==> src/rtl/divider_pkg.sv <==
// Shared types and helpers for the parametrised restoring divider.
package divider_pkg;

  typedef enum logic [2:0] {
    IDLE,
    CHECK,
    ITER,
    FIX,
    DONE
  } state_t;

  localparam int DEFAULT_WIDTH = 32;
  localparam int DIV_LAT_NORM  = DEFAULT_WIDTH + 3;
  localparam int DIV_LAT_EXC   = 2;

  // Normal-path latency for an arbitrary width (ctrl_DIV edge to resultRDY edge).
  function automatic int div_lat_norm(input int width);
    return width + 3;
  endfunction

  // Magnitude of a value held in the low bits of x; the caller truncates to its width.
  function automatic logic [63:0] abs_val(input logic [63:0] x, input logic neg);
    return neg ? (~x + 64'd1) : x;
  endfunction

endpackage

==> src/rtl/divider_step.sv <==
// One restoring-division step: shift {r,q} left, trial-subtract d, restore on borrow.
module divider_step
  import divider_pkg::*;
#(
  parameter int WIDTH = 32
) (
  input  logic [WIDTH-1:0] r,
  input  logic [WIDTH-1:0] q,
  input  logic [WIDTH-1:0] d,
  output logic [WIDTH-1:0] r_next,
  output logic [WIDTH-1:0] q_next
);

  logic [WIDTH:0]   r_sh;
  logic [WIDTH+1:0] diff;
  logic             borrow;
  logic             unused_diff_msb;

  assign r_sh   = {r, q[WIDTH-1]};
  assign diff   = {1'b0, r_sh} - {2'b00, d};
  assign borrow = diff[WIDTH+1];

  // r < d on entry, so a successful subtraction always fits in WIDTH bits.
  assign unused_diff_msb = diff[WIDTH];

  assign r_next = borrow ? r_sh[WIDTH-1:0] : diff[WIDTH-1:0];
  assign q_next = {q[WIDTH-2:0], ~borrow};

endmodule

==> src/rtl/divider_param.sv <==
// Iterative radix-2 restoring divider with signed mode, exceptions and restart on ctrl_DIV.
// Define DIVIDER_REMAINDER_EN to add the data_remainder output.
module divider_param
  import divider_pkg::*;
#(
  parameter int WIDTH = 32,
  parameter int CNT_W = $clog2(WIDTH + 2)
) (
  input  logic             clock,
  input  logic             reset,
  input  logic             ctrl_DIV,
  input  logic             ctrl_signed,
  input  logic [WIDTH-1:0] data_operandA,
  input  logic [WIDTH-1:0] data_operandB,
  output logic [WIDTH-1:0] data_result,
  output logic             data_exception,
  output logic             data_resultRDY,
  output logic             busy,
  output logic [CNT_W-1:0] counter
`ifdef DIVIDER_REMAINDER_EN
  ,
  output logic [WIDTH-1:0] data_remainder
`endif
);

  localparam logic [WIDTH-1:0] MIN_VAL = {1'b1, {(WIDTH-1){1'b0}}};

  state_t           state, state_next;
  logic [WIDTH-1:0] a_reg, b_reg, r_reg, q_reg, d_reg;
  logic [WIDTH-1:0] r_step, q_step, a_abs, b_abs;
  logic [CNT_W-1:0] cnt_reg;
  logic             sgn_reg, exc_pend;
  logic             neg_a, neg_b, div_zero, sgn_ovf;

  assign neg_a    = sgn_reg & a_reg[WIDTH-1];
  assign neg_b    = sgn_reg & b_reg[WIDTH-1];
  assign div_zero = (b_reg == '0);
  assign sgn_ovf  = sgn_reg && (a_reg == MIN_VAL) && (b_reg == '1);
  assign a_abs    = WIDTH'(abs_val(64'(a_reg), neg_a));
  assign b_abs    = WIDTH'(abs_val(64'(b_reg), neg_b));
  assign busy     = (state != IDLE);
  assign counter  = cnt_reg;

  divider_step #(.WIDTH(WIDTH)) u_step (
    .r      (r_reg),
    .q      (q_reg),
    .d      (d_reg),
    .r_next (r_step),
    .q_next (q_step)
  );

  always_ff @(posedge clock or posedge reset) begin
    if (reset) state <= IDLE;
    else       state <= state_next;
  end

  // A new ctrl_DIV always wins: it aborts whatever is in flight and restarts.
  always_comb begin
    state_next = state;
    if (ctrl_DIV) begin
      state_next = CHECK;
    end else begin
      case (state)
        IDLE:    state_next = IDLE;
        CHECK:   state_next = (div_zero || sgn_ovf) ? DONE : ITER;
        ITER:    state_next = (cnt_reg == CNT_W'(WIDTH - 1)) ? FIX : ITER;
        FIX:     state_next = DONE;
        DONE:    state_next = IDLE;
        default: state_next = IDLE;
      endcase
    end
  end

  always_ff @(posedge clock or posedge reset) begin
    if (reset) begin
      a_reg          <= '0;
      b_reg          <= '0;
      sgn_reg        <= 1'b0;
      r_reg          <= '0;
      q_reg          <= '0;
      d_reg          <= '0;
      cnt_reg        <= '0;
      exc_pend       <= 1'b0;
      data_result    <= '0;
      data_exception <= 1'b0;
      data_resultRDY <= 1'b0;
`ifdef DIVIDER_REMAINDER_EN
      data_remainder <= '0;
`endif
    end else begin
      data_resultRDY <= 1'b0;
      // The finishing operation still reports even if a new one starts on this edge.
      if (state == DONE) begin
        data_result    <= q_reg;
        data_exception <= exc_pend;
        data_resultRDY <= 1'b1;
`ifdef DIVIDER_REMAINDER_EN
        data_remainder <= r_reg;
`endif
      end
      if (ctrl_DIV) begin
        a_reg   <= data_operandA;
        b_reg   <= data_operandB;
        sgn_reg <= ctrl_signed;
        if (state != DONE) data_exception <= 1'b0;
      end else begin
        case (state)
          CHECK: begin
            cnt_reg <= '0;
            if (div_zero) begin
              q_reg    <= '0;
              r_reg    <= a_reg;
              exc_pend <= 1'b1;
            end else if (sgn_ovf) begin
              q_reg    <= MIN_VAL;
              r_reg    <= a_reg;
              exc_pend <= 1'b1;
            end else begin
              q_reg    <= a_abs;
              r_reg    <= '0;
              d_reg    <= b_abs;
              exc_pend <= 1'b0;
            end
          end
          ITER: begin
            r_reg   <= r_step;
            q_reg   <= q_step;
            cnt_reg <= cnt_reg + CNT_W'(1);
          end
          FIX: begin
            if (neg_a ^ neg_b) q_reg <= -q_reg;
`ifdef DIVIDER_REMAINDER_EN
            if (neg_a) r_reg <= -r_reg;
`endif
          end
          default: ;
        endcase
      end
    end
  end

endmodule
==> config.mk <==
export PLATFORM = asap7
export DESIGN_NAME = divider_param
export DESIGN_NICKNAME = d
export VERILOG_FILES = /design/src/rtl/divider_pkg.sv /design/src/rtl/divider_step.sv /design/src/rtl/divider_param.sv
export SDC_FILE = /design/constraint.sdc
export NUM_CORES = 1
export LEC_CHECK = 0
export BUFFER_PORTS_ARGS = -buffer_cell BUFx2_ASAP7_75t_R
export CAP_MARGIN = 30
export CORE_MARGIN = 1
export CORE_UTILIZATION = 35
export CORNER = WC
export DETAILED_ROUTE_END_ITERATION = 10
export SYNTH_ARGS = -nofsm -noshare
export SYNTH_HDL_FRONTEND = slang
export SYNTH_HIERARCHICAL = 1
export SYNTH_MINIMUM_KEEP_SIZE = 0
export SYNTH_SLANG_ARGS = --single-unit
==> constraint.sdc <==
# times in ps, capacitances in fF
create_clock -name clock -period 1690 [get_ports clock]
set_input_delay 169 -clock clock [delete_from_list [all_inputs] [get_ports clock]]
set_output_delay 169 -clock clock [all_outputs]
set_load 0.5 [all_outputs]
==> asap7_excerpts/config.mk <==
# From asap7/config.mk (excerpt)
# A value set with ?= is a default, which the design's own settings replace.
export DONT_USE_CELLS          = *x1p*_ASAP7* *xp*_ASAP7*
export DONT_USE_CELLS          += SDF* ICG*
export IO_PLACER_H             ?= M4
export IO_PLACER_V             ?= M5
export PLACE_DENSITY ?= 0.60
export MIN_ROUTING_LAYER       ?= M2
export MIN_CLK_ROUTING_LAYER   ?= M4
export MAX_ROUTING_LAYER       ?= M7
==> asap7_excerpts/tech.lef <==
# From asap7/lef/asap7_tech_1x_201209.lef (excerpt)
LAYER M2
  TYPE ROUTING ;
  DIRECTION HORIZONTAL ;
  WIDTH 0.018 ;
  PITCH 0.045 0.036 ;
END M2
LAYER M3
  TYPE ROUTING ;
  DIRECTION VERTICAL ;
  PITCH 0.036 ;
  WIDTH 0.018 ;
END M3
LAYER M4
  TYPE ROUTING ;
  DIRECTION HORIZONTAL ;
  PITCH 0.048 ;
  WIDTH 0.024 ;
END M4
LAYER M5
  TYPE ROUTING ;
  DIRECTION VERTICAL ;
  PITCH 0.048 ;
  WIDTH 0.024 ;
END M5
LAYER M6
  TYPE ROUTING ;
  DIRECTION HORIZONTAL ;
  PITCH 0.064 ;
  WIDTH 0.032 ;
END M6
LAYER M7
  TYPE ROUTING ;
  DIRECTION VERTICAL ;
  PITCH 0.064 ;
  WIDTH 0.032 ;
  TYPE ROUTING ;
  DIRECTION VERTICAL ;
END M7
# From asap7/lef/asap7sc7p5t_28_R_1x_220121a.lef (excerpt)
SITE asap7sc7p5t
  CLASS CORE ;
  SIZE 0.054 BY 0.270 ;
END asap7sc7p5t
==> asap7_excerpts/setRC.tcl <==
# From asap7/setRC.tcl (excerpt)
# kohm/um and fF/um, for estimates until the routed wires are extracted.
set_layer_rc -layer M2 -resistance 4.62311E-02 -capacitance 1.84542E-01
set_layer_rc -layer M3 -resistance 3.63251E-02 -capacitance 1.53955E-01
set_layer_rc -layer M4 -resistance 2.03083E-02 -capacitance 1.89434E-01
set_layer_rc -layer M5 -resistance 1.93005E-02 -capacitance 1.71593E-01
set_layer_rc -layer M6 -resistance 1.18619E-02 -capacitance 1.76146E-01
set_layer_rc -layer M7 -resistance 1.25311E-02 -capacitance 1.47030E-01
set_wire_rc -signal -resistance 3.23151E-02 -capacitance 1.73323E-01
set_wire_rc -clock -resistance 5.13971E-02 -capacitance 1.44549E-01
==> asap7_excerpts/cells.lib <==
/* Parts of the Liberty data used for synthesis and timing (excerpt, values as in the source).
   Cells: for some kinds of gate, the type with the most instances after synthesis of the first run.
   Some cells of the worst setup path after layout of the first run are included. Some of that
   path's arcs have their delay table, in full. Of an arc's conditions, only those that set its
   delay on the path are kept. All files have the units and conditions of the first. Other cells,
   attributes and tables are omitted. */
/* asap7/lib/NLDM/asap7sc7p5t_INVBUF_RVT_SS_nldm_220122.lib.gz */
library (asap7sc7p5t_INVBUF_RVT_SS_nldm_211120) {
  delay_model : table_lookup;
  capacitive_load_unit (1,ff);
  leakage_power_unit : "1pW";
  time_unit : "1ps";
  voltage_unit : "1V";
  nom_temperature : 100;
  nom_voltage : 0.63;
  operating_conditions (PVT_0P63V_100C) {
    process : 1;
    temperature : 100;
    voltage : 0.63;
  }
  cell (INVx1_ASAP7_75t_R) {
    area : 0.04374;
    leakage_power () {
      value : 707.158;
    }
    pin (Y) {
      direction : output;
      function : "!A";
    }
    pin (A) {
      direction : input;
      capacitance : 0.578766;
    }
  }
}
/* asap7/lib/NLDM/asap7sc7p5t_OA_RVT_SS_nldm_211120.lib.gz */
library (asap7sc7p5t_OA_RVT_SS_nldm_211120) {
  cell (OA21x2_ASAP7_75t_R) {
    area : 0.10206;
    leakage_power () {
      value : 2495.68;
    }
    pin (Y) {
      direction : output;
      function : "(A1 * B) + (A2 * B)";
    }
    pin (A1) {
      direction : input;
      capacitance : 0.513005;
    }
    pin (A2) {
      direction : input;
      capacitance : 0.542924;
    }
    pin (B) {
      direction : input;
      capacitance : 0.531608;
    }
  }
}
/* asap7/lib/NLDM/asap7sc7p5t_SEQ_RVT_SS_nldm_220123.lib */
library (asap7sc7p5t_SEQ_RVT_SS_nldm_220123) {
  cell (DFFASRHQNx1_ASAP7_75t_R) {
    area : 0.37908;
    leakage_power () {
      value : 4004.39;
    }
    pin (QN) {
      direction : output;
      function : "IQN";
    }
    pin (CLK) {
      direction : input;
      capacitance : 0.433982;
    }
    pin (D) {
      direction : input;
      capacitance : 0.527811;
    }
    pin (RESETN) {
      direction : input;
      capacitance : 0.704025;
    }
    pin (SETN) {
      direction : input;
      capacitance : 1.02641;
    }
    ff (IQN,IQNN) {
      clear : "!SETN";
      clocked_on : "CLK";
      next_state : "!D";
      preset : "!RESETN";
    }
  }
}
/* asap7/lib/NLDM/asap7sc7p5t_SIMPLE_RVT_SS_nldm_211120.lib.gz */
library (asap7sc7p5t_SIMPLE_RVT_SS_nldm_211120) {
  lu_table_template (delay_template_7x7_x1) {
    variable_1 : input_net_transition;
    variable_2 : total_output_net_capacitance;
  }
  cell (AND2x2_ASAP7_75t_R) {
    area : 0.08748;
    pin (Y) {
      direction : output;
      function : "(A * B)";
      timing () {
        related_pin : "A";
        timing_sense : positive_unate;
        timing_type : combinational;
        cell_fall (delay_template_7x7_x1) {
          index_1 ("5, 10, 20, 40, 80, 160, 320");
          index_2 ("1.44, 2.88, 5.76, 11.52, 23.04, 46.08, 92.16");
          values ( \
            "29.7527, 34.4868, 42.5076, 57.0719, 85.2622, 141.189, 252.828", \
            "31.3607, 36.1011, 44.1189, 58.6922, 86.8876, 142.822, 254.451", \
            "34.9035, 39.6551, 47.6741, 62.2518, 90.4581, 146.419, 258.05", \
            "42.3114, 47.0452, 55.0957, 69.66, 97.8873, 153.835, 265.47", \
            "54.4402, 59.4088, 67.629, 82.23, 110.448, 166.352, 277.993", \
            "70.7507, 76.2048, 84.874, 99.809, 128.063, 183.918, 295.538", \
            "92.7815, 98.9218, 108.398, 123.932, 152.463, 208.434, 320.044" \
          );
        }
      }
    }
    pin (A) {
      direction : input;
      capacitance : 0.447496;
    }
    pin (B) {
      direction : input;
      capacitance : 0.490388;
    }
  }
  cell (NAND2x1_ASAP7_75t_R) {
    area : 0.08748;
    leakage_power () {
      value : 1019.9;
    }
    pin (Y) {
      direction : output;
      function : "(!A) + (!B)";
    }
    pin (A) {
      direction : input;
      capacitance : 0.924899;
    }
    pin (B) {
      direction : input;
      capacitance : 0.924444;
    }
  }
  cell (XNOR2x2_ASAP7_75t_R) {
    area : 0.16038;
    pin (Y) {
      direction : output;
      function : "(A * B) + (!A * !B)";
      timing () {
        related_pin : "B";
        timing_sense : negative_unate;
        timing_type : combinational;
        when : "!A";
        cell_rise (delay_template_7x7_x1) {
          index_1 ("5, 10, 20, 40, 80, 160, 320");
          index_2 ("1.44, 2.88, 5.76, 11.52, 23.04, 46.08, 92.16");
          values ( \
            "42.586, 47.8199, 57.4526, 76.1083, 113.078, 186.883, 334.347", \
            "43.8185, 49.056, 58.6787, 77.3377, 114.311, 188.113, 335.565", \
            "46.7809, 52.0103, 61.6559, 80.3066, 117.281, 191.08, 338.547", \
            "52.4053, 57.6436, 67.4198, 85.9809, 122.959, 196.761, 344.239", \
            "60.2124, 65.4359, 75.0696, 93.732, 130.708, 204.499, 351.982", \
            "70.7101, 75.972, 85.6014, 104.289, 141.233, 215.052, 362.546", \
            "83.8617, 89.1498, 98.8614, 117.585, 154.546, 228.452, 375.944" \
          );
        }
      }
    }
    pin (A) {
      direction : input;
      capacitance : 0.902191;
    }
    pin (B) {
      direction : input;
      capacitance : 0.858791;
    }
  }
}
The excerpt's cells in the synthesized netlist of the first run
{"lib_cell": "DFFASRHQNx1", "count": 205, "total_area_um2": 77.711}
{"lib_cell": "INVx1", "count": 198, "total_area_um2": 8.661}
{"lib_cell": "NAND2x1", "count": 146, "total_area_um2": 12.772}
{"lib_cell": "OA21x2", "count": 137, "total_area_um2": 13.982}
{"lib_cell": "XNOR2x2", "count": 134, "total_area_um2": 21.491}
{"lib_cell": "AND2x2", "count": 98, "total_area_um2": 8.573}
{"lib_cell": "types not in the excerpt (44)", "count": 826, "total_area_um2": 86.838}
{"lib_cell": "all cells", "count": 1744, "total_area_um2": 230.029}

Cell delays on the worst setup path of the routed design of the first run
Loads are pin plus wire capacitance. Wire resistance can move a delay away from a plain table lookup.
{"block": "layout_launch", "path_type": "reg-to-reg", "launch_clk_at_ps": 117.3}
{"lib_cell": "DFFASRHQNx1", "pins": "CLK -> QN", "edges": "rise -> fall", "wire_delay_in_ps": 0.0, "in_slew_ps": 21.4, "output_load_fF": 2.01, "arc_delay_ps": 101.3}
{"lib_cell": "INVx1", "pins": "A -> Y", "edges": "fall -> rise", "wire_delay_in_ps": 0.1, "in_slew_ps": 51.7, "output_load_fF": 4.18, "arc_delay_ps": 49.2}
{"lib_cell": "INVx1", "pins": "A -> Y", "edges": "rise -> fall", "wire_delay_in_ps": 0.3, "in_slew_ps": 71.1, "output_load_fF": 6.13, "arc_delay_ps": 59.5}
{"lib_cell": "AO21x1", "pins": "A2 -> Y", "edges": "fall -> fall", "wire_delay_in_ps": 0.3, "in_slew_ps": 74.8, "output_load_fF": 1.12, "arc_delay_ps": 47.9}
{"lib_cell": "AO32x1", "pins": "B2 -> Y", "edges": "fall -> fall", "wire_delay_in_ps": 0.0, "in_slew_ps": 21.2, "output_load_fF": 2.75, "arc_delay_ps": 60.7}
{"lib_cell": "AOI211x1", "pins": "C -> Y", "edges": "fall -> rise", "wire_delay_in_ps": 0.1, "in_slew_ps": 38.8, "output_load_fF": 1.04, "arc_delay_ps": 30.1}
{"lib_cell": "AOI21x1", "pins": "A2 -> Y", "edges": "rise -> fall", "wire_delay_in_ps": 0.1, "in_slew_ps": 40.5, "output_load_fF": 4.18, "arc_delay_ps": 35.1}
{"lib_cell": "OA211x2", "pins": "A2 -> Y", "edges": "fall -> fall", "wire_delay_in_ps": 1.2, "in_slew_ps": 52.1, "output_load_fF": 2.52, "arc_delay_ps": 66.4}
{"lib_cell": "NOR3x2", "pins": "B -> Y", "edges": "fall -> rise", "wire_delay_in_ps": 0.2, "in_slew_ps": 29.9, "output_load_fF": 14.32, "arc_delay_ps": 64.4}
{"lib_cell": "INVx2", "pins": "A -> Y", "edges": "rise -> fall", "wire_delay_in_ps": 1.8, "in_slew_ps": 117.5, "output_load_fF": 17.96, "arc_delay_ps": 86.5}
{"lib_cell": "AND2x2", "pins": "A -> Y", "edges": "fall -> fall", "wire_delay_in_ps": 4.7, "in_slew_ps": 120.0, "output_load_fF": 0.88, "arc_delay_ps": 60.6}
{"lib_cell": "XNOR2x2", "pins": "B -> Y", "edges": "fall -> rise", "wire_delay_in_ps": 0.1, "in_slew_ps": 17.0, "output_load_fF": 1.00, "arc_delay_ps": 44.3}
{"lib_cell": "NAND2x1", "pins": "A -> Y", "edges": "rise -> fall", "wire_delay_in_ps": 0.1, "in_slew_ps": 17.2, "output_load_fF": 0.58, "arc_delay_ps": 13.3}
{"lib_cell": "OA211x2", "pins": "B -> Y", "edges": "fall -> fall", "wire_delay_in_ps": 0.0, "in_slew_ps": 42.9, "output_load_fF": 1.16, "arc_delay_ps": 64.5}
{"lib_cell": "AOI21x1", "pins": "B -> Y", "edges": "fall -> rise", "wire_delay_in_ps": 0.1, "in_slew_ps": 24.5, "output_load_fF": 0.65, "arc_delay_ps": 20.1}
{"block": "layout_capture", "arrival_ps": 930.2, "required_ps": 1766.3, "path_slack_ps": 836.1}

==> results.ini, run 1 <==
[clocking]
cts_hold_buf=0
htree_num_levels=1
cts_sinks=205
clk_pin_slew_worst_paths_ps=21
clk_path_buf_depth=3
clock_latency_ps=119
cts-buffers-inserted=15
cts_resized=0
cts_setup_buffers=0
clockRootBuffer=BUFx8
cts_tree=built

[final_layout]
fillers=3252
antennaDiodeCount=0
final_cell_mix=205 x DFFASRHQNx1, 205 x TIEHIx1, 196 x INVx1
drive_gt1_share_pct=33.9
postLayoutCoreUtil_pct=38.5
ff_latch_area_um2=77.7
multi_input_area_um2=133
fin_nets=2022
final_cells=2197
syn_to_final_growth_pct=8.71

[place]
place_worst_setup_slack_ps=851
dpl.hpwl_um=4030
gp_congestion=0.593
io_buffer_count=108
post-place-cells=2172

[drt]
wirelength_um=5320
routedWlPerCell_um=2.42
firstDrtPassIters=4
drtIter0Drc=506
vias=16700
post-route-drc-count=0
routed_via_density=7.62
ant_nets=0

[run]
maxCapViolCount=0

[sta]
worst_slew_pin_slew_ps=256
fin_ws_ps=836
hold_slack_ps=81.0
clock.fmax_ghz=1.17
period_minus_slack_ps=854
fin_crit_sh_pct=50.5
setup_tns_ps=0
rsz0062_at_grt=no
hold_viol_final=0
slew_headroom_pct=19.9
final-setup-viol-count=0
fin_skew_ps=10.6
final_max_slew_viol_count=0

[critical_path]
r2r_slack_ps=836
worstPathCellList=INVx1 -> INVx1 -> AO21x1 -> AO32x1 -> AOI211x1 -> AOI21x1 -> OA211x2 -> NOR3x2 -> INVx2 -> AND2x2 -> XNOR2x2 -> NAND2x1 -> OA211x2 -> AOI21x1
path_delay_family=compound AO/OA/AOI/OAI gates
worst_setup_path_end_kind=register
r2r_end=r_reg[14]
crit_path_start_kind=register
crit_required_ps=1766
slowest_stage=DFFASRHQNx1
cp_max_fo=23
cp_data_arrival_time_ps=930
worstSetupPathType=register to register
crit_path_max_incr_delay_ps=101
r2r-start=d_reg[11]
path_buf_inv=3
r2r.worst_path.cells=14

[synth]
yosys_warnings=33
ys_ff_latch=205
postSynthAreaPerCell_um2=0.132
syn_inst=1744
synth_ff_type=DFFASRHQNx1
synth.cell_area_um2=230
yosysSeqAreaShare_pct=33.8
synthArstFlopShare_pct=100
yosysUniqueCellTypes=50

[power_and_ir_drop]
power.leakage_nw=2270
p_per_area_nw_per_um2=2140
ir_drop_v=0.000726

[die]
die_w_um=27.6
io-pin-count=109
core_area_um2=650
placementRows=94
fp.dieH_um=27.6
initial_utilization_pct=35.4
die_area_um2=764

[run_status]
status=completed

[global_route]
grt_use_total_pct=8.16
grt_max_degree=79
grt_pass1_wl_um=8180
grt_remaining_overflow=0
grt_pass1_vias=14700

[min_path]
hold_class=input port to asynchronous set/reset pin

==> how the worst max path moves through the flow <==
stage,to,startpoint,cells past startpoint
2_1_floorplan,a_reg[0],reset,1
3_3_place_gp,r_reg[2],d_reg[11],14
3_5_place_dp,r_reg[14],d_reg[11],14
4_1_cts,r_reg[14],d_reg[11],14
5_1_grt,r_reg[14],d_reg[11],14
6_report,r_reg[14],d_reg[11],14
==> where the power goes <==
group,switching (W),internal (W)
clock network,0.0000426,0.0000494
registers,0.0000229,0.000135
logic,0.000131,0.000152
==> synth_stat cells (10+ instances only) <==
cell type	instances	area (um2)
AND2x2	98	8.57
INVx1	198	8.66
OR4x1	14	1.43
AND5x1	18	2.10
OA21x2	137	14.0
AOI21x1	50	5.83
OAI21x1	32	3.73
XOR2x2	25	4.01
NOR2x1	17	1.49
XNOR2x2	134	21.5
OA22x2	12	1.75
DFFASRHQNx1	205	77.7
NAND3x1	10	1.60
AO21x1	132	11.5
AO221x1	36	5.25
BUFx2	123	8.97
OR3x1	57	4.99
AND4x1	49	5.00
NAND2x1	146	12.8
AND3x1	95	8.31
AO32x1	13	1.52
MAJx2	23	3.02
OR2x2	18	1.57
OA211x2	40	4.67
==> metal layers <==
metal  GRT usage (%)  vias to the layer above  routed length, um
M1                 -                     6160                  -
M2              21.2                     9614               2280
M3              16.2                      878               2570
M4              1.17                       93                366
M5              1.12                        0                110
M6                 0                        0                  0
M7                 0                        -                  0
==> kinds of logic (layout without fill, tap and decap cells) <==
group	Yosys count	after routing	synth area share, %
xor+xnor	162	162	11.3
buf+inv	337	350	8.54
simple gates	533	533	21.6
flops	205	205	33.8
fa+ha+maj	24	24	1.40
compound gates	482	482	23.4
other cells	1	205	0.0190
==> through the flow <==
step / power, W / area (um2)
floorplan: 0.000414 / 239
global placement: 0.000443 / 244
detailed placement: 0.000445 / 244
CTS: 0.000537 / 250
global route: 0.000556 / 250
finish: 0.000536 / 250
==> cell type report <==
cell class              instances  area share (%)
multi-input cells            1201            53.0
flip-flops and latches        205            31.1
repair buffers                126            3.74
tie cells                     205            3.59
inverters                     199            3.52
well taps                     236            2.75
clock buffers                  20            2.02
clock inverters                 5           0.262
Note: power is estimated with default switching activity, not from simulation.
==> run 2, diff against run 1 <==
- clock period: 1690 -> 768 ps (I/O delays scaled with it)
==> run 2 against run 1 <==
Critical endpoint is now r_reg[4]. Sequential power up 120%. Total power increased by 120%. Clock skew is 0.36 ps higher. Final cell count grew 4.2%. Highest routed layer unchanged. Sequential cell count stayed put. Clock-buffer cell count fell by 4. Worst setup slack worse by 810 ps. Utilization increased by 1.0 points. Via count up 2.0%. Die area unchanged. Hold slack lost 74 ps. Fmax up 15%.
==> results.ini, run 2 (synthesis results as in run 1) <==
[drt]
wirelength_um=5510  ; +3.5%
route.m3.wl_um=2720  ; +6.0%
ant_nets=0  ; unchanged
drt-m2-wl_um=2280  ; about the same
routed_via_density=7.46  ; -2.1%
routedWlPerCell_um=2.40  ; -0.74%
wl_m4_um=408  ; +11%
firstDrtPassIters=4  ; unchanged
vias=17100  ; +2.0%
post-route-drc-count=0  ; unchanged
drtIter0Drc=454  ; -10%

[critical_path]
slowest_stage=DFFASRHQNx1
crit_path_start_kind=register
path_delay_family=compound AO/OA/AOI/OAI gates
crit_required_ps=847  ; -919 ps
crit_path_max_incr_delay_ps=102  ; about the same
worstSetupPathType=register to register
path_buf_inv=4  ; +1
cp_data_arrival_time_ps=824  ; -106 ps
worstPathCellList=INVx1 -> INVx1 -> AO21x1 -> AO32x1 -> AOI211x1 -> AOI21x1 -> OA211x2 -> NOR3x2 -> INVx2 -> BUFx6f -> AND2x2 -> XNOR2x2 -> NAND2x1 -> OA211x2 -> AOI21x1
cp_max_fo=14  ; -39%
worst_setup_path_end_kind=register

[clocking]
cts_tree=built
cts_resized=0  ; unchanged
htree_num_levels=1  ; unchanged
cts-buffers-inserted=15  ; unchanged
clk_path_buf_depth=3  ; unchanged
clockRootBuffer=BUFx8
cts_setup_buffers=0  ; unchanged
clock_latency_ps=119  ; about the same
clk_pin_slew_worst_paths_ps=24  ; +2 ps
cts_hold_buf=67  ; +67
cts_sinks=205  ; unchanged

[power_and_ir_drop]
p_clk_share_pct=16.7  ; -0.5 points
sw_frac_of_total_pct=37.2  ; +0.45 points
power_switching_w=0.000441  ; +120%
p_per_area_nw_per_um2=4620  ; +120%
p_int_w=0.000744  ; +120%
p_comb_share_pct=54.0  ; +0.8 points
ir_drop_v=0.00147  ; +100%
seq_power_share_pct=29.4  ; -0.2 points
power.leakage_nw=2370  ; +4.3%

[final_layout]
syn_to_final_growth_pct=11.6
final_common_cell=BUFx2
fin_area_um2=257  ; +2.7%
drive_gt1_share_pct=36.9  ; +3.0 points
final_cells=2290  ; +4.2%
antennaDiodeCount=0  ; unchanged
final_cell_mix=210 x BUFx2, 205 x DFFASRHQNx1, 205 x TIEHIx1
fin_nets=2115  ; +4.6%

[global_route]
grt_use_total_pct=8.44  ; +0.28 points
grt_pass1_vias=15300  ; +3.7%
grt_max_degree=96  ; +22%
grt_pass1_wl_um=8440  ; +3.2%
grt_remaining_overflow=0  ; unchanged

[place]
place_worst_setup_slack_ps=36.9  ; -814 ps
post-place-cells=2198  ; +1.2%
dpl.hpwl_um=4190  ; +3.9%
place_area_um2=247  ; +0.89%
gp_congestion=0.595  ; +0.32%
io_buffer_count=108  ; unchanged

[sta]
clock.fmax_ghz=1.34  ; +15%
slew_headroom_pct=11.2  ; -8.7 points
fin_crit_sh_pct=97.0  ; +47 points
final_max_slew_viol_count=0  ; unchanged
final-setup-viol-count=0  ; unchanged
fin_ws_ps=22.8  ; -813 ps
period_minus_slack_ps=745  ; -109 ps
setup_tns_ps=0  ; unchanged
hold_viol_final=0  ; unchanged
hold_slack_ps=6.92  ; -74.1 ps
worst_slew_pin_slew_ps=284  ; +27.8 ps
fin_skew_ps=10.9  ; +0.360 ps
rsz0062_at_grt=no

[die]
core_area_um2=650  ; unchanged
initial_utilization_pct=35.4  ; unchanged
fp.dieH_um=27.6  ; unchanged
die_w_um=27.6  ; unchanged
placementRows=94  ; unchanged
io-pin-count=109  ; unchanged
die_area_um2=764  ; unchanged

[run]
maxCapViolCount=0  ; unchanged

[run_status]
status=completed

[min_path]
hold_class=input port to asynchronous set/reset pin

==> run 2: changes by cell type in the layout (fill, tap and decap cells not counted) <==
cell | before | now
INVx3 | 2 | 3
BUFx8 | 6 | 3
BUFx6f | 0 | 3
BUFx2 | 124 | 210
BUFx3 | 0 | 3
CKINVDCx5p33 | 1 | 0
INVx8 | 0 | 1
INVx6 | 0 | 3
==> run 2: through the flow <==
stage,util (%),total power [W]
global route,39.5,0.00123
global placement,38.0,0.000982
detailed placement,38.0,0.000985
CTS,39.5,0.00119
finish,39.5,0.00119
floorplan,-,0.000906
==> run 2: layout make-up <==
type	instances	area, um2
Fill cell	3220	393
Multi-Input combinational cell	1201	133
Sequential cell	205	77.7
Timing Repair Buffer	219	16.4
Tie cell	205	8.97
Inverter	199	8.84
Tap cell	236	6.88
Clock buffer	16	4.45
Clock inverter	9	0.875
==> run 2: worst min-delay path, delay by kind of cell <==
kind | cells | cell delay, ps
buffers and inverters | 3 | 88
==> run 2: power by group through the flow <==
stage | logic, W | clock network [W] | registers, W
global route | 0.000669 | 0.000209 | 0.000353
finish | 0.000641 | 0.000198 | 0.000349
floorplan | 0.000565 | 0 | 0.000340
global placement | 0.000630 | 0 | 0.000352
CTS | 0.000639 | 0.000201 | 0.000349
detailed placement | 0.000632 | 0 | 0.000353
==> run 2: per-layer routing <==
layer  track usage, %  up-vias  share of wire [%]
M7                  0        -                  0
M6                  0        0                  0
M5              0.988        0                1.7
M4               1.60       78                7.4
M3               17.4      874                 49
M2               21.0     9783                 41
M1                  -     6348                  -
==> run 2: final timing paths <==
path	from	endpoint	slack, ps	cells after the start
max reg2reg	d_reg[11]	r_reg[4]	23	15
max	d_reg[11]	r_reg[4]	23	15
min	reset	r_reg[21]	7	3
min in group clock	data_operandA[5]	a_reg[5]	18	3
max in group asynchronous	reset	b_reg[13]	519	4
min reg2reg	r_reg[19]	r_reg[19]	83	1
==> run 3, diff against run 2 <==
- CORE_ASPECT_RATIO: unset -> 0.75
==> run 3 against run 2 <==
Cell area increased by 0.13%. Register-to-register slack about the same. Critical path depth decreased by 2. Final cell count decreased by 1.1%. Global-route usage increased by 0.23 points. Sequential share of layout area about the same. Critical endpoint is now r_reg[30]. Hold slack improved by 9.1 ps. Total power increased by 0.72%.
==> results.ini, run 3 (synthesis results as in run 1) <==
[sta]
rsz0062_at_grt=no
hold_slack_ps=16.0  ; +9.06 ps
slew_headroom_pct=20.8  ; +9.6 points
period_minus_slack_ps=746  ; +1.31 ps
fin_crit_sh_pct=97.2  ; +0.17 points
final-setup-viol-count=0  ; unchanged
worst_slew_pin_slew_ps=253  ; -30.6 ps
hold_viol_final=0  ; unchanged
fin_skew_ps=11.6  ; +0.626 ps
clock.fmax_ghz=1.34  ; -0.18%
setup_tns_ps=0  ; unchanged
final_max_slew_viol_count=0  ; unchanged

[final_layout]
antennaDiodeCount=0  ; unchanged
syn_to_final_growth_pct=11.8
drive_gt1_share_pct=37.2  ; +0.31 points
final_common_cell=BUFx2
fin_area_um2=257  ; +0.13%
final_cell_mix=218 x BUFx2, 205 x DFFASRHQNx1, 205 x TIEHIx1
fin_nets=2124  ; +0.43%

[drt]
firstDrtPassIters=4  ; unchanged
post-route-drc-count=0  ; unchanged
routed_via_density=7.64  ; +2.4%
vias=17300  ; +1.2%
ant_nets=0  ; unchanged
drtIter0Drc=465  ; +2.4%
wirelength_um=5660  ; +2.8%
routedWlPerCell_um=2.50  ; +4.0%

[die]
io-pin-count=109  ; unchanged
fp.dieH_um=24.2  ; -12%
core_area_um2=646  ; -0.56%
initial_utilization_pct=35.6  ; +0.20 points
placementRows=81  ; -14%
die_area_um2=765  ; +0.14%
die_w_um=31.6  ; +14%

[clocking]
clock_latency_ps=121  ; +2 ps
clk_path_buf_depth=3  ; unchanged
clockRootBuffer=BUFx8
htree_num_levels=1  ; unchanged
cts-buffers-inserted=14  ; -1
cts_sinks=205  ; unchanged
cts_tree=built
clk_pin_slew_worst_paths_ps=23  ; about the same

[power_and_ir_drop]
p_per_area_nw_per_um2=4650  ; +0.60%
power.leakage_nw=2400  ; +1.2%
ir_drop_v=0.00194  ; +32%

[run_status]
status=completed

[place]
gp_congestion=0.596  ; +0.15%
dpl.hpwl_um=4380  ; +4.5%
io_buffer_count=108  ; unchanged
place_area_um2=247  ; about the same

[critical_path]
worst_setup_path_end_kind=register
cp_max_fo=9  ; -5
crit_required_ps=846  ; about the same
worstSetupPathType=register to register
crit_path_start_kind=register
cp_data_arrival_time_ps=825  ; about the same

[global_route]
grt_use_total_pct=8.67  ; +0.23 points
grt_pass1_vias=15400  ; +0.90%
grt_remaining_overflow=0  ; unchanged
grt_max_degree=83  ; -14%
grt_pass1_wl_um=8580  ; +1.7%

[min_path]
hold_class=input port to register

[run]
maxCapViolCount=0  ; unchanged

## run 3: cell types whose count changed in the layout (fill, tap and decap cells not counted), moves of 2 or more
cell | previous run | this run
BUFx10 | 0 | 2
INVx2 | 1 | 3
INVx4 | 3 | 1
INVx6 | 3 | 1
BUFx6f | 3 | 6
INVx3 | 3 | 0
INVx1 | 196 | 194
BUFx2 | 210 | 218
BUFx8 | 3 | 5
## run 3: power by group
group / internal (W) / switching, W / leakage, nW
combinational: 0.000347 / 0.000295 / 1770
clock: 0.000112 / 0.0000906 / 114
sequential: 0.000298 / 0.0000503 / 516
## run 3: worst paths after layout
kind	startpoint	end	slack, ps	depth (start not counted)
max	r_reg[9]	r_reg[30]	22	13
min	data_operandB[8]	b_reg[8]	16	3
max reg2reg	r_reg[9]	r_reg[30]	22	13
min reg2reg	r_reg[4]	r_reg[4]	83	1
max in group asynchronous	reset	b_reg[19]	548	4
min in group asynchronous	reset	data_result[23]	22	3
## run 3: cell type report
class,instances,area (um2)
fill,3254,389
multi-input combinational,1201,133
sequential,205,77.7
timing repair buffer,229,17.4
tie,205,8.97
inverter,199,8.86
tap,203,5.92
clock buffer,21,5.28
clock inverter,1,0.350
## run 3: metal layers
layer / global-route usage [%] / wire length [um]
M7: 0 / 0
M6: 0 / 1
M4: 2.32 / 580
M2: 23.4 / 2490
M3: 15.9 / 2500
M5: 0.853 / 83
## run 3: stage by stage
step / cells / utilization (%) / total power (W) / worst slack, ps
after floorplan: 1948 / - / 0.000906 / 58.2
after CTS: 2264 / 39.8 / 0.00120 / 21.1
after detailed placement: 2175 / 38.2 / 0.000988 / 32.4
final: 2264 / 39.8 / 0.00120 / 21.5
after global routing: 2264 / 39.8 / 0.00124 / 1.71
after global placement: 2175 / 38.2 / 0.000985 / 41.6
## run 3: timing repair
action                     in CTS  in global routing
hold endpoints to repair       78                  0
hold buffers                   67                  0
setup buffers                   0                  0
resized for setup               0                  2
setup endpoints to repair       0                  9
## run 3: worst max-delay path: stages (launching register included)
cell and delay (ps):
DFFASRHQNx1 95, INVx1 58, XOR2x1 56, OR4x1 74
OR4x1 58, OA21x2 28, OA211x2 66, OR3x1 58
AO21x1 35, AO21x1 34, XNOR2x2 45, NAND2x1 13
OA211x2 62, AOI21x1 20
